### config.mk
export PLATFORM = asap7
export DESIGN_NAME = fetch_unit
export DESIGN_NICKNAME = d
export VERILOG_FILES = /design/src/rtl/fetch_pkg.sv /design/src/rtl/fetch_buf.sv /design/src/rtl/fetch_unit.sv
export SDC_FILE = /design/constraint.sdc
export NUM_CORES = 1
export LEC_CHECK = 0
export BUFFER_PORTS_ARGS = -buffer_cell BUFx2_ASAP7_75t_R
export CELL_PAD_IN_SITES_DETAIL_PLACEMENT = 1
export CELL_PAD_IN_SITES_GLOBAL_PLACEMENT = 1
export CORE_UTILIZATION = 49
export CORNER = WC
export DETAILED_ROUTE_END_ITERATION = 7
export GPL_ROUTABILITY_DRIVEN = 0
export PLACE_DENSITY = 0.95
export SLEW_MARGIN = 20
export SYNTH_ARGS = -nofsm -noshare
export SYNTH_HDL_FRONTEND = slang
export SYNTH_SLANG_ARGS = --single-unit
### constraint.sdc
# times in ps, capacitances in fF
create_clock -name clk -period 610 [get_ports clk]
set_input_delay 30.5 -clock clk [delete_from_list [all_inputs] [get_ports clk]]
set_output_delay 30.5 -clock clk [all_outputs]
set_load 10 [all_outputs]
### src/rtl/fetch_pkg.sv
// fetch_pkg: shared constants and types for the fetch stage.
//   PC_STEP     - byte increment between sequential instructions
//   FETCH_DEPTH - number of fetched words the stage may hold or have in flight
//   NOP_INSTR   - canonical RV32 NOP (addi x0, x0, 0)
//   FETCH_PC_W  - width of the pc field carried in a buffer entry; the
//                 fetch_unit ADDR_W parameter must not exceed it
//   fetch_entry_t - one captured instruction together with its byte address
package fetch_pkg;

  localparam int PC_STEP     = 4;
  localparam int FETCH_DEPTH = 2;
  localparam logic [31:0] NOP_INSTR = 32'h0000_0013;
  localparam int FETCH_PC_W  = 8;

  typedef struct packed {
    logic [31:0]           instr;
    logic [FETCH_PC_W-1:0] pc;
  } fetch_entry_t;

endpackage

### src/rtl/fetch_buf.sv
// fetch_buf: 2-entry in-order FIFO of fetch_entry_t.
// Ports:
//   clk, rst_n  - clock, asynchronous active-low reset
//   push        - write push_entry at the tail this cycle
//   pop         - retire the head entry this cycle (only while count != 0)
//   flush       - drop all entries; wins over push and pop
//   push_entry  - entry to write
//   head        - oldest entry (contents meaningless while count == 0)
//   count       - number of valid entries, 0..2
module fetch_buf
  import fetch_pkg::*;
(
  input  logic         clk,
  input  logic         rst_n,
  input  logic         push,
  input  logic         pop,
  input  logic         flush,
  input  fetch_entry_t push_entry,
  output fetch_entry_t head,
  output logic [1:0]   count
);

  fetch_entry_t entries [FETCH_DEPTH];
  logic         rd_ptr;
  logic         wr_ptr;

  // When full, wr_ptr equals rd_ptr; a simultaneous push and pop overwrites
  // the slot being retired, which is safe because head is read combinationally
  // during the same cycle.
  always_ff @(posedge clk or negedge rst_n) begin
    if (!rst_n) begin
      for (int i = 0; i < FETCH_DEPTH; i++) begin
        entries[i] <= '0;
      end
      rd_ptr <= 1'b0;
      wr_ptr <= 1'b0;
      count  <= 2'd0;
    end else if (flush) begin
      rd_ptr <= 1'b0;
      wr_ptr <= 1'b0;
      count  <= 2'd0;
    end else begin
      if (push) begin
        entries[wr_ptr] <= push_entry;
        wr_ptr          <= ~wr_ptr;
      end
      if (pop) begin
        rd_ptr <= ~rd_ptr;
      end
      count <= count + {1'b0, push} - {1'b0, pop};
    end
  end

  assign head = entries[rd_ptr];

  // The upstream credit rule must never let the FIFO overflow or underflow.
  a_no_overflow : assert property (@(posedge clk) disable iff (!rst_n)
    !(push && !pop && !flush && count == 2'd2));
  a_no_underflow : assert property (@(posedge clk) disable iff (!rst_n)
    !(pop && !flush && count == 2'd0));

endmodule

### src/rtl/fetch_unit.sv
// fetch_unit: program counter and fetch control in front of a synchronous
// IMEM with one cycle of read latency.
// Ports:
//   clk, rst_n      - clock, asynchronous active-low reset
//   imem_addr       - registered byte address presented to IMEM (always the pc)
//   imem_data       - IMEM word for the address presented the previous cycle
//   redirect_valid  - load redirect_pc and flush all younger fetched work
//   redirect_pc     - redirect target, low two bits forced to zero
//   out_valid/out_ready - handshake towards decode
//   out_instr/out_pc    - head instruction and its byte address
module fetch_unit
  import fetch_pkg::*;
#(
  parameter int                ADDR_W   = FETCH_PC_W,
  parameter logic [ADDR_W-1:0] RESET_PC = '0
) (
  input  logic              clk,
  input  logic              rst_n,
  output logic [ADDR_W-1:0] imem_addr,
  input  logic [31:0]       imem_data,
  input  logic              redirect_valid,
  input  logic [ADDR_W-1:0] redirect_pc,
  output logic              out_valid,
  input  logic              out_ready,
  output logic [31:0]       out_instr,
  output logic [ADDR_W-1:0] out_pc
);

  logic [ADDR_W-1:0] pc;
  logic [ADDR_W-1:0] req_pc;
  logic              inflight;
  logic [1:0]        count;
  logic              pop;
  logic              push;
  logic              issue;
  fetch_entry_t      push_entry;
  fetch_entry_t      head;

  assign pop = out_valid & out_ready;

  // Credit check: buffered + in-flight words after this cycle's pop must stay
  // below the buffer depth. Written as a sum comparison to avoid underflow.
  assign issue = !redirect_valid &&
                 (({1'b0, count} + {2'b00, inflight}) < (3'd2 + {2'b00, pop}));

  // A response is only kept if its read was issued and no redirect is
  // discarding it this cycle.
  assign push = inflight & ~redirect_valid;

  always_comb begin
    push_entry       = '0;
    push_entry.instr = imem_data;
    push_entry.pc    = FETCH_PC_W'(req_pc);
  end

  always_ff @(posedge clk or negedge rst_n) begin
    if (!rst_n) begin
      pc       <= RESET_PC;
      req_pc   <= '0;
      inflight <= 1'b0;
    end else if (redirect_valid) begin
      pc       <= {redirect_pc[ADDR_W-1:2], 2'b00};
      inflight <= 1'b0;
    end else if (issue) begin
      pc       <= pc + ADDR_W'(PC_STEP);
      req_pc   <= pc;
      inflight <= 1'b1;
    end else begin
      inflight <= 1'b0;
    end
  end

  fetch_buf u_buf (
    .clk        (clk),
    .rst_n      (rst_n),
    .push       (push),
    .pop        (pop),
    .flush      (redirect_valid),
    .push_entry (push_entry),
    .head       (head),
    .count      (count)
  );

  assign imem_addr = pc;
  assign out_valid = (count != 2'd0);
  assign out_instr = head.instr;
  assign out_pc    = ADDR_W'(head.pc);

endmodule

### After elaboration in Yosys (flattened, before gate mapping)

Index checks and enable logic that the tools add are counted.

* register bits: 101
* output and inout bits: 49

* add/subtract/negate cells: 5
* $lt $le $gt $ge: 4
* muxes and demuxes: 15
* bitwise operators: 7
* reduce and logical (&&, ||, !) cells: 9

Operator list (count)
* 40-bit 2-to-1 mux: 4
* 80-bit bitwise mux: 1
* 40-bit demux with 1-bit select: 1
* 8-bit 2-to-1 mux: 2
* 8-bit by 3-bit adder with 8-bit output, second input constant: 1
* 2-bit nonzero test: 4
* 1-bit 2-to-1 mux: 6
* 2-bit greater-or-equal comparator, second input constant: 2
* 1-bit NOT with 2-bit output: 2
* 2-bit AND reduction: 2
* 2-bit by 1-bit adder with 3-bit output: 1
* 2-bit by 1-bit adder with 3-bit output, first input constant: 1
* 3-bit < comparator: 1
* 1-bit NOT: 3
* 2-bit by 1-bit adder with 2-bit output: 1
* 1-bit AND: 2
* 1-bit logical AND: 2
* 2-bit by 1-bit < comparator with 1-bit output, second input constant: 1
* 2-bit 2-to-1 mux: 1
* 2-bit by 1-bit subtractor with 2-bit output: 1
* 1-bit logical NOT: 1

### Depth between registers and ports, before layout

Gate-level depths: netlist of run 1.

* depth after elaboration: 7
* gate-level depth with buffers: 7

### Cells and area by module

A second synthesis of run 1 with hierarchy kept.

* cells, all modules: 495
* area total of the unflattened synthesis: 72.142 µm²

By module, submodules not included
* fetch_buf: instances 1, cells an instance 414, area each 61.309 µm², sequential area each 31.843 µm²
* fetch_unit: instances 1, cells an instance 81, area each 10.833 µm², sequential area each 4.928 µm²

### Least setup slack after synthesis of run 1

OpenSTA, ideal clock, no wires.

* path type: register to register
* start point: reg pc[6] (netlist: imem_addr[6])
* end point: reg pc[7] (netlist: imem_addr[7])
* setup time: 35.5 ps
* arrival: 334.0 ps
* required time: 574.5 ps
* slack: 240.5 ps
* cell stages (with the launch flop): 5
* path buffers: 0
* period minus slack after synthesis: 369.5 ps
* cell sequence: DFFASRHQNx1 -> INVx1 -> AND3x1 -> AND3x1 -> AO221x2

* longest elaborated chain between the ends: 3

Ends and longest elaborated chain
* from (decl): RTL line fetch_unit.sv:29 `logic [ADDR_W-1:0] pc;`
* from (signal assigned): RTL line fetch_unit.sv:62 `pc <= {redirect_pc[ADDR_W-1:2], 2'b00};`
* from (signal assigned): RTL line fetch_unit.sv:65 `pc <= pc + ADDR_W'(PC_STEP);`
* 8-bit by 3-bit adder with 8-bit output: RTL line fetch_unit.sv:65
* 8-bit 2-to-1 mux: RTL line fetch_unit.sv:64 `end else if (issue) begin`
* 8-bit 2-to-1 mux: RTL line fetch_unit.sv:61 `end else if (redirect_valid) begin`

No other way between the ends. The select of a mux whose other input is x is not followed.
A chain may end at the register's enable or synchronous reset.

### Final worst setup path of run 1

* start point: reg u_buf.rd_ptr
* end point: out out_instr[6]

* longest elaborated chain between the ends: 4

Ends and longest elaborated chain
* from (decl): RTL line fetch_buf.sv:24 `logic rd_ptr;`
* from (signal assigned): RTL line fetch_buf.sv:48 `rd_ptr <= ~rd_ptr;`
* 1-bit NOT with 2-bit output (not written as such): RTL line fetch_buf.sv:54 `assign head = entries[rd_ptr];`
* 40-bit 2-to-1 mux (not written as such) (3 in series): RTL line fetch_buf.sv:54
* to (decl): RTL line fetch_unit.sv:25 `output logic [31:0] out_instr,`

No other way between the ends. The select of a mux whose other input is x is not followed.

==> results of run 1 <==
## through the flow
step	power, mW	setup WS (ps)	instance area, sq um
after floorplan	0.432	241	72.2
after global routing	0.584	94.1	86.0
after detailed placement	0.470	182	78.1
after global placement	0.464	186	78.1
after CTS	0.563	116	85.8
final	0.566	113	86.0
## cell type report
type,count,area (sq um)
tie cells,97,4.24
repair buffers,172,12.7
multi-input cells,286,27.3
well taps,86,2.51
clock buffers,14,1.72
clock inverters,2,0.160
flip-flops and latches,93,35.3
fillers,1075,50.1
inverters,47,2.06
## cells by family after synthesis
family / after synthesis / synth area share
buffers and inverters: 79 / 0.0793
xor gates and xnor gates: 2 / 0.00471
DFF: 93 / 0.518
other: 2 / 0.00129
AOI/OAI and AO/OA: 137 / 0.202
and+or+nand+nor: 147 / 0.194
## registers in the layout (all words and copies together), names as in the netlist
register,cells
inflight,1
u_buf.rd_ptr,1
u_buf.entries,76
u_buf.wr_ptr,1
req_pc,6
imem_addr,6
u_buf.count,2
## placed cells by master (no fill, tap or decap), types with 4 or more instances in the layout
master       count
INVx1           47
BUFx4           10
BUFx2          169
TIELOx1          4
NAND2x1         48
BUFx8            4
NOR2x1          33
AND2x2          36
AO21x2           4
AND3x1          16
AOI21x1         14
OA21x2          49
AO21x1          60
DFFASRHQNx1     93
TIEHIx1         93
## power breakdown
part           leakage, nW  total (mW)  internal, mW  switching, mW
sequential             220       0.214         0.187         0.0270
combinational          507       0.264         0.107          0.156
clock                 32.4      0.0887        0.0415         0.0472
total                  759       0.566         0.335          0.230
## repair_timing
action | CTS | global route
hold buffers | 78 | 3
setup endpoints to repair | 0 | 0
hold endpoints to repair | 122 | 12
## layer usage
metal,vias up,share of wire,GRT usage
M1,1875,-,-
M2,2821,0.34,0.212
M3,296,0.55,0.235
M4,65,0.077,0.0259
M5,0,0.035,0.0365
M6,0,0,0
M7,-,0,0
## worst max path at each step
stage,startpoint,to,slack [ps],cells after the start
2_1_floorplan,imem_addr[6]$_DFFE_PN0P_,imem_addr[7]$_DFFE_PN0P_,241,4
3_3_place_gp,inflight$_DFF_PN0_,u_buf.entries[75]$_DFFE_PN0P_,186,3
3_5_place_dp,inflight$_DFF_PN0_,u_buf.entries[74]$_DFFE_PN0P_,182,4
4_1_cts,u_buf.rd_ptr$_DFFE_PN0P_,out_instr[6],116,4
5_1_grt,u_buf.rd_ptr$_DFFE_PN0P_,out_instr[6],94,4
6_report,u_buf.rd_ptr$_DFFE_PN0P_,out_instr[6],113,4
## critical path, delay by kind of cell (launching register included)
family                 cells  cell delay [ps]
and+or+nand+nor            1               55
DFF                        1               99
buffers and inverters      2              163
AOI/OAI and AO/OA          1               41
==> flow_summary.toml, run 1 <==
[pwr]
power_density_nw_per_um2 = 6590
ir_worst_vdd_mv = 3.02
leakage_nw = 759

[clock_network]
clk_pin_slew_worst_paths_ps = 41
cts_buffer_depth = 2
cts_tree = "done"
clkSinkCount = 93
cts_root_buf = "BUFx4"
cts_buffers = 9
htreeDepth = 3
clkLatencyLatePin_ps = 96
cts_setup_buffers = 0

[logic_synthesis]
synth_cell_type_count = 31
netlist_area_sq_um = 68.0
async_flop_share = 1.00
synth_top_area_share = 0.518
synth_commonest_cells = "DFFASRHQNx1 (93), AO21x1 (60), OA21x2 (49)"
syn_area_per_cell_sq_um = 0.148
yosysMostFrequentCell = "DFFASRHQNx1"
synthCells = 460
synthTopCellsByArea = "DFFASRHQNx1 (52%), AO21x1 (7.7%), OA21x2 (7.3%), NAND2x1 (6.2%), AND2x2 (4.6%)"
synth_warnings = 1
synthFlopType = "DFFASRHQNx1"
ys_ff_latch = 93
synth_top_area_cell = "DFFASRHQNx1"
ys_seq_area_frac = 0.518

[timing]
fin_tns_setup_ps = 0
tightest_slew_ps = 242
period_needed_ps = 497
rsz0062_at_grt = "no"
slew_headroom = 0.245
max_freq_ghz = 2.01
setup_viol = 0
finalHoldViolCount = 0
clock-skew-final_ps = 6.09
slew_viol_final = 0
fin_crit_sh = 0.815
fin_hold_ws_ps = 7.81

[min_path]
min_path_type = "in2reg"
min_from = "redirect_pc[6]"
min_path_cells = 3
whs_endpoint = "imem_addr[6]$_DFFE_PN0P_"

[die]
core_sq_um = 136
start_util = 0.500
die-area_sq_um = 190
die_w_um = 13.8
rows = 43
ios = 93
die_h_um = 13.8

[layout]
diodes = 0
fin_cells = 797
synthToLayoutAreaGrowth_pct = 26.4
drive_above_1_share = 0.405
final_core_utilization = 0.632
fin_nets = 750

[critical_path]
cp.arrival_ps = 467
r2r-end = "u_buf.entries[53]$_DFFE_PN0P_"
end_kind = "primary output"
cp_common_cell = "BUFx2"
r2r-start = "inflight$_DFF_PN0_"
rr_worst_depth = 4
worstPathCellList = "BUFx2 > NAND2x1 > OA21x2 > BUFx2"
start_kind = "register"
cpPeakStageDelay_ps = 103
worst_path_max_delay_cell = "BUFx2"
crit_type = "reg2out"
cp.required_ps = 580
regToRegSetupSlack_ps = 159
critPathMaxFanout = 34

[detailed_routing]
num_vias = 5057
post_drt_wl_per_cell_um = 2.00
antenna_left = 0
first_iter_violations = 155
dr_wl_m4_um = 123
post-route-drc-count = 0
firstDrtPassIters = 2
wl_mm = 1.59
wl_m2_um = 537
m3_length_um = 876
vias_per_cell = 6.35

[global_routing]
grt_pass1_wl_mm = 2.55
track_usage = 0.105
grt_max_degree = 65
grt_pass1_vias = 5060
overflow = 0

[placement]
place.detailed.hpwl_um = 936
io_buffer_count = 86
place_inst = 700

[run]
maxCapViolCount = 0

[status]
status = "completed"
Power figures use the tool's default switching activity.
==> inputs of run 2 (changes only) <==
--- a/config.mk
+++ b/config.mk
@@ -8,11 +8,11 @@
 export BUFFER_PORTS_ARGS = -buffer_cell BUFx2_ASAP7_75t_R
 export CELL_PAD_IN_SITES_DETAIL_PLACEMENT = 1
 export CELL_PAD_IN_SITES_GLOBAL_PLACEMENT = 1
-export CORE_UTILIZATION = 49
+export CORE_UTILIZATION = 41
 export CORNER = WC
 export DETAILED_ROUTE_END_ITERATION = 7
 export GPL_ROUTABILITY_DRIVEN = 0
-export PLACE_DENSITY = 0.95
+export PLACE_DENSITY = 0.87
 export SLEW_MARGIN = 20
 export SYNTH_ARGS = -nofsm -noshare
 export SYNTH_HDL_FRONTEND = slang
==> constraint.sdc (replaced) <==
# times in ps, capacitances in fF
create_clock -name clk -period 430 [get_ports clk]
set_input_delay 21.5 -clock clk [delete_from_list [all_inputs] [get_ports clk]]
set_output_delay 21.5 -clock clk [all_outputs]
set_load 10 [all_outputs]
==> run 2 against run 1 <==
Against the previous run: count of clock-buffer cells in the layout decreased by 1; sequential power increased by 41%; critical path depth increased by 1; largest cell class unchanged; wire length increased by 0.75%; global-route usage decreased by 1.9 points; non-clock buffer count increased by 21.
==> flow_summary.toml, run 2 (same netlist as run 1, synthesis figures left out) <==
[timing]
rsz0062_at_grt = "yes"
tightest_slew_ps = 192
setup_viol = 0
finalHoldViolCount = 0
fin_tns_setup_ps = 0
slew_viol_final = 0
slew_headroom = 0.399
period_needed_ps = 417
clock-skew-final_ps = 7.10
fin_crit_sh = 0.970
max_freq_ghz = 2.40

[detailed_routing]
dr_wl_m4_um = 130
firstDrtPassIters = 3
wl_mm = 1.60
post_drt_wl_per_cell_um = 1.94
post-route-drc-count = 0
antenna_left = 0
num_vias = 5105
vias_per_cell = 6.18
wl_m2_um = 594
first_iter_violations = 115
m3_length_um = 836

[critical_path]
cp.arrival_ps = 395
worstSetupStartpoint = "u_buf.rd_ptr$_DFFE_PN0P_"
crit_buf_inv = 3
cp.required_ps = 409
r2r-start = "u_buf.count[0]$_DFF_PN0_"
path_delay_family = "buffers and inverters"
critPathMaxFanout = 17
cpPeakStageDelay_ps = 92
cp_common_cell = "BUFx3"
end_kind = "primary output"
crit_type = "reg2out"
worstPathCellList = "BUFx3 > BUFx10 > NAND2x1 > OA21x2 > BUFx3"
worst_path_max_delay_cell = "DFFASRHQNx1"
start_kind = "register"

[die]
die_w_um = 14.9
start_util = 0.417
die-area_sq_um = 221
die_h_um = 14.9
core_sq_um = 163
rows = 47
ios = 93

[global_routing]
overflow = 0
grt_max_degree = 57
grt_pass1_wl_mm = 2.48
grt_pass1_vias = 5103
track_usage = 0.0854

[pwr]
comb_power_share = 0.480
sequentialPowerShare = 0.364
p_sw_mw = 0.330
power.total_mw = 0.830
pwr-share-clk = 0.156
internal-power_mw = 0.499
power_density_nw_per_um2 = 9250
p_sw_frac = 0.398
leakage_nw = 840
ir_worst_vdd_mv = 2.19

[layout]
diodes = 0
synthToLayoutAreaGrowth_pct = 31.8
regMostFlops = "u_buf.entries"
nFillCells = 1161
fin_nets = 771
final_core_utilization = 0.550
layout_common_cells = "BUFx2 (142), DFFASRHQNx1 (93), TIEHIx1 (93)"
final_common_cell = "BUFx2"
drive_above_1_share = 0.422
largest_reg_flops = 76

[clock_network]
htreeDepth = 3
clk_pin_slew_worst_paths_ps = 43
cts_buffers = 9
cts_root_buf = "BUFx4"
cts_buffer_depth = 2
clkSinkCount = 93
cts_tree = "done"
clkLatencyLatePin_ps = 95

[placement]
place.detailed.hpwl_um = 955
io_buffer_count = 86

[min_path]
min_path_type = "in2async"

[run]
maxCapViolCount = 0

[status]
status = "completed"
-- run 2: cell count changes in the layout (fill, tap and decap cells not counted), sizes merged --
cell  delta
BUF     +20
INV      +1
-- run 2: power groups by stage --
stage	clock, mW	combinational [mW]	sequential (mW)
after floorplan	0	0.310	0.302
after global placement	0	0.356	0.306
after detailed placement	0	0.361	0.308
after CTS	0.131	0.374	0.302
after global routing	0.137	0.415	0.305
final	0.129	0.399	0.302
-- run 2: worst reg2reg max path, stage delays in order (launching register included) --
cell and delay, ps:
DFFASRHQNx1 120, AO21x2 53, OA21x2 71, AND3x1 60
AO221x1 44, BUFx2 28
-- run 2: worst paths after layout --
kind                                                 endpoint  slack, ps  cells after the start
worst min-delay path            u_buf.entries[34]$_DFFE_PN0P_          5                      4
min in group clk                u_buf.entries[64]$_DFFE_PN0P_          6                      4
worst min register to register  u_buf.entries[43]$_DFFE_PN0P_         88                      1
worst max register to register       imem_addr[3]$_DFFE_PN0P_         26                      5
max in group asynchronous       u_buf.entries[39]$_DFFE_PN0P_        357                      4
worst max-delay path                            out_instr[15]         13                      5
-- run 2: stage by stage --
step / hold WS [ps] / instances / area, sq um / setup WS [ps]
global route: 0.815 / 826 / 89.7 / -7.42
global placement: 59.5 / 714 / 79.0 / 65.8
detailed placement: 60.0 / 714 / 79.0 / 61.8
CTS: 0.391 / 813 / 87.2 / -7.18
finish: 5.38 / 826 / 89.7 / 13.1
floorplan: -6.75 / 555 / 72.2 / 60.5
-- run 2: final cells by class --
type,count,area (sq um),share of cell area
repair buffers,193,16.1,0.180
well taps,94,2.74,0.0306
tie cells,97,4.24,0.0473
multi-input cells,286,27.3,0.304
inverters,47,2.06,0.0229
flip-flops and latches,93,35.3,0.393
clock buffers,13,1.71,0.0190
clock inverters,3,0.277,0.00309
-- run 2: metal layers --
layer  track usage  vias up  part of all wire
M7               0        -                 0
M6               0        0                 0
M5          0.0264        0             0.026
M4          0.0240       46             0.081
M3           0.178      289              0.52
M2           0.188     2853              0.37
M1               -     1917                 -
-- run 2: what timing repair did --
item,in CTS,in global routing
hold buffers,83,10
gates cloned,0,2
hold endpoints to repair,127,17
endpoints found under the setup margin,38,38
pin swaps,0,0
setup buffers,0,1
==> inputs of run 3 (changes only) <==
--- a/config.mk
+++ b/config.mk
@@ -12,7 +12,7 @@
 export CORNER = WC
 export DETAILED_ROUTE_END_ITERATION = 7
 export GPL_ROUTABILITY_DRIVEN = 0
-export PLACE_DENSITY = 0.87
+export PLACE_DENSITY = 0.82
 export SLEW_MARGIN = 20
 export SYNTH_ARGS = -nofsm -noshare
 export SYNTH_HDL_FRONTEND = slang
==> run 3 against run 2 <==
Against the previous run: first-iteration DRC count decreased by 17%; global-route usage decreased by 0.36 points; critical path depth unchanged; die area unchanged; design area decreased by 0.42%; utilization decreased by 0.23 points; total power decreased by 1.7%; flip-flop and latch count unchanged; clock skew decreased by 0.14 ps; hold slack improved by 1.1 ps; wire length decreased by 4.0%; critical path type unchanged; largest cell class unchanged; highest routed layer unchanged.
==> flow_summary.toml, run 3 (same netlist as run 1, synthesis figures left out) <==
[detailed_routing]
post-route-drc-count = 0
wl_mm = 1.54
antenna_left = 0
first_iter_violations = 95
post_drt_wl_per_cell_um = 1.87
firstDrtPassIters = 4
vias_per_cell = 6.22
num_vias = 5123

[global_routing]
track_usage = 0.0818
grt_pass1_wl_mm = 2.38
grt_max_degree = 55
grt_pass1_vias = 4929
overflow = 0

[layout]
design_area_sq_um = 89.3
final_common_cell = "BUFx2"
largest_reg_flops = 76
layout_common_cells = "BUFx2 (145), DFFASRHQNx1 (93), TIEHIx1 (93)"
register_area_sq_um = 35.3
fin_nets = 769
final_core_utilization = 0.548
nFillCells = 1168
diodes = 0
regMostFlops = "u_buf.entries"
multi_input_area_sq_um = 27.3
synthToLayoutAreaGrowth_pct = 31.3
drive_above_1_share = 0.420

[clock_network]
cts_tree = "done"
clkSinkCount = 93
cts_root_buf = "BUFx4"
clk_pin_slew_worst_paths_ps = 38
cts_buffer_depth = 2
cts_buffers = 9
clkLatencyLatePin_ps = 95
htreeDepth = 3

[die]
ios = 93
die_h_um = 14.9
die-area_sq_um = 221
start_util = 0.417
rows = 47
core_sq_um = 163
die_w_um = 14.9

[critical_path]
cp.required_ps = 409
start_kind = "register"
r2r-start = "u_buf.count[1]$_DFF_PN0_"
crit_type = "reg2out"
end_kind = "primary output"
worstSetupStartpoint = "u_buf.rd_ptr$_DFFE_PN0P_"
cp.arrival_ps = 401
critPathMaxFanout = 21

[min_path]
min_from = "imem_data[25]"
min_path_type = "in2reg"

[timing]
worst_slack_ps = 7.31
tightest_slew_ps = 191
slew_viol_final = 0
setup_viol = 0
slew_headroom = 0.402
clock-skew-final_ps = 6.96
rsz0062_at_grt = "yes"
period_needed_ps = 423
finalHoldViolCount = 0
fin_hold_ws_ps = 6.49
fin_crit_sh = 0.983
max_freq_ghz = 2.37

[placement]
io_buffer_count = 86
place_ws_ps = 58.3
place_area_sq_um = 79.0
place.detailed.hpwl_um = 934

[pwr]
leakage_nw = 834
power_density_nw_per_um2 = 9140
power.total_mw = 0.816
ir_worst_vdd_mv = 1.99

[run]
maxCapViolCount = 0

[status]
status = "completed"
## run 3: cell count changes in the layout (fill, tap and decap cells not counted)
cell / delta
BUFx6f: +6
BUFx5: +1
INVx6: -1
BUFx12f: -1
BUFx4f: -9
INVx3: -1
BUFx2: +3
INVx4: -1
## run 3: cell type report
cell class              count  area share
flip-flops and latches     93       0.395
multi-input cells         286       0.306
repair buffers            191       0.179
tie cells                  97      0.0475
well taps                  94      0.0307
inverters                  47      0.0230
clock buffers              15      0.0193
## run 3: final timing paths
check | to | slack [ps] | depth (start not counted)
max in group asynchronous | u_buf.entries[24]$_DFFE_PN0P_ | 358 | 4
min in group asynchronous | imem_addr[4]$_DFFE_PN0P_ | 8 | 4
setup reg to reg | imem_addr[3]$_DFFE_PN0P_ | 30 | 5
hold reg to reg | u_buf.entries[43]$_DFFE_PN0P_ | 87 | 1
hold / removal | u_buf.entries[73]$_DFFE_PN0P_ | 6 | 4
setup / recovery | out_instr[26] | 7 | 5
## run 3: where the power goes
part,internal (mW),switching (mW)
logic,0.173,0.224
clock network,0.0560,0.0607
registers,0.265,0.0367
## run 3: critical path, stage by stage (launching register included)
cell and delay (ps):
DFFASRHQNx1 99, BUFx6f 40, BUFx10 45, NAND2x1 26, OA21x2 34, BUFx2 58
## run 3: routing by layer
layer  wire (um)  track usage  up-vias
M3           778        0.164      291
M2           591        0.187     2872
M5            49       0.0294        0
M7             0            0        -
M6             0            0        0
M1             -            -     1912
M4           120       0.0203       48
## run 3: repair_timing
item                                    CTS  global route
gates cloned                              0             3
setup buffers                             0             1
pin swaps                                 0             0
hold endpoints to repair                125            13
endpoints found under the setup margin   38            38
hold buffers                             82             9
## run 3: stage by stage
stage,setup TNS (ps),instances
after floorplan,0,555
after global placement,0,713
after detailed placement,0,713
after CTS,0,810
after global routing,-87.4,823
final,0,823
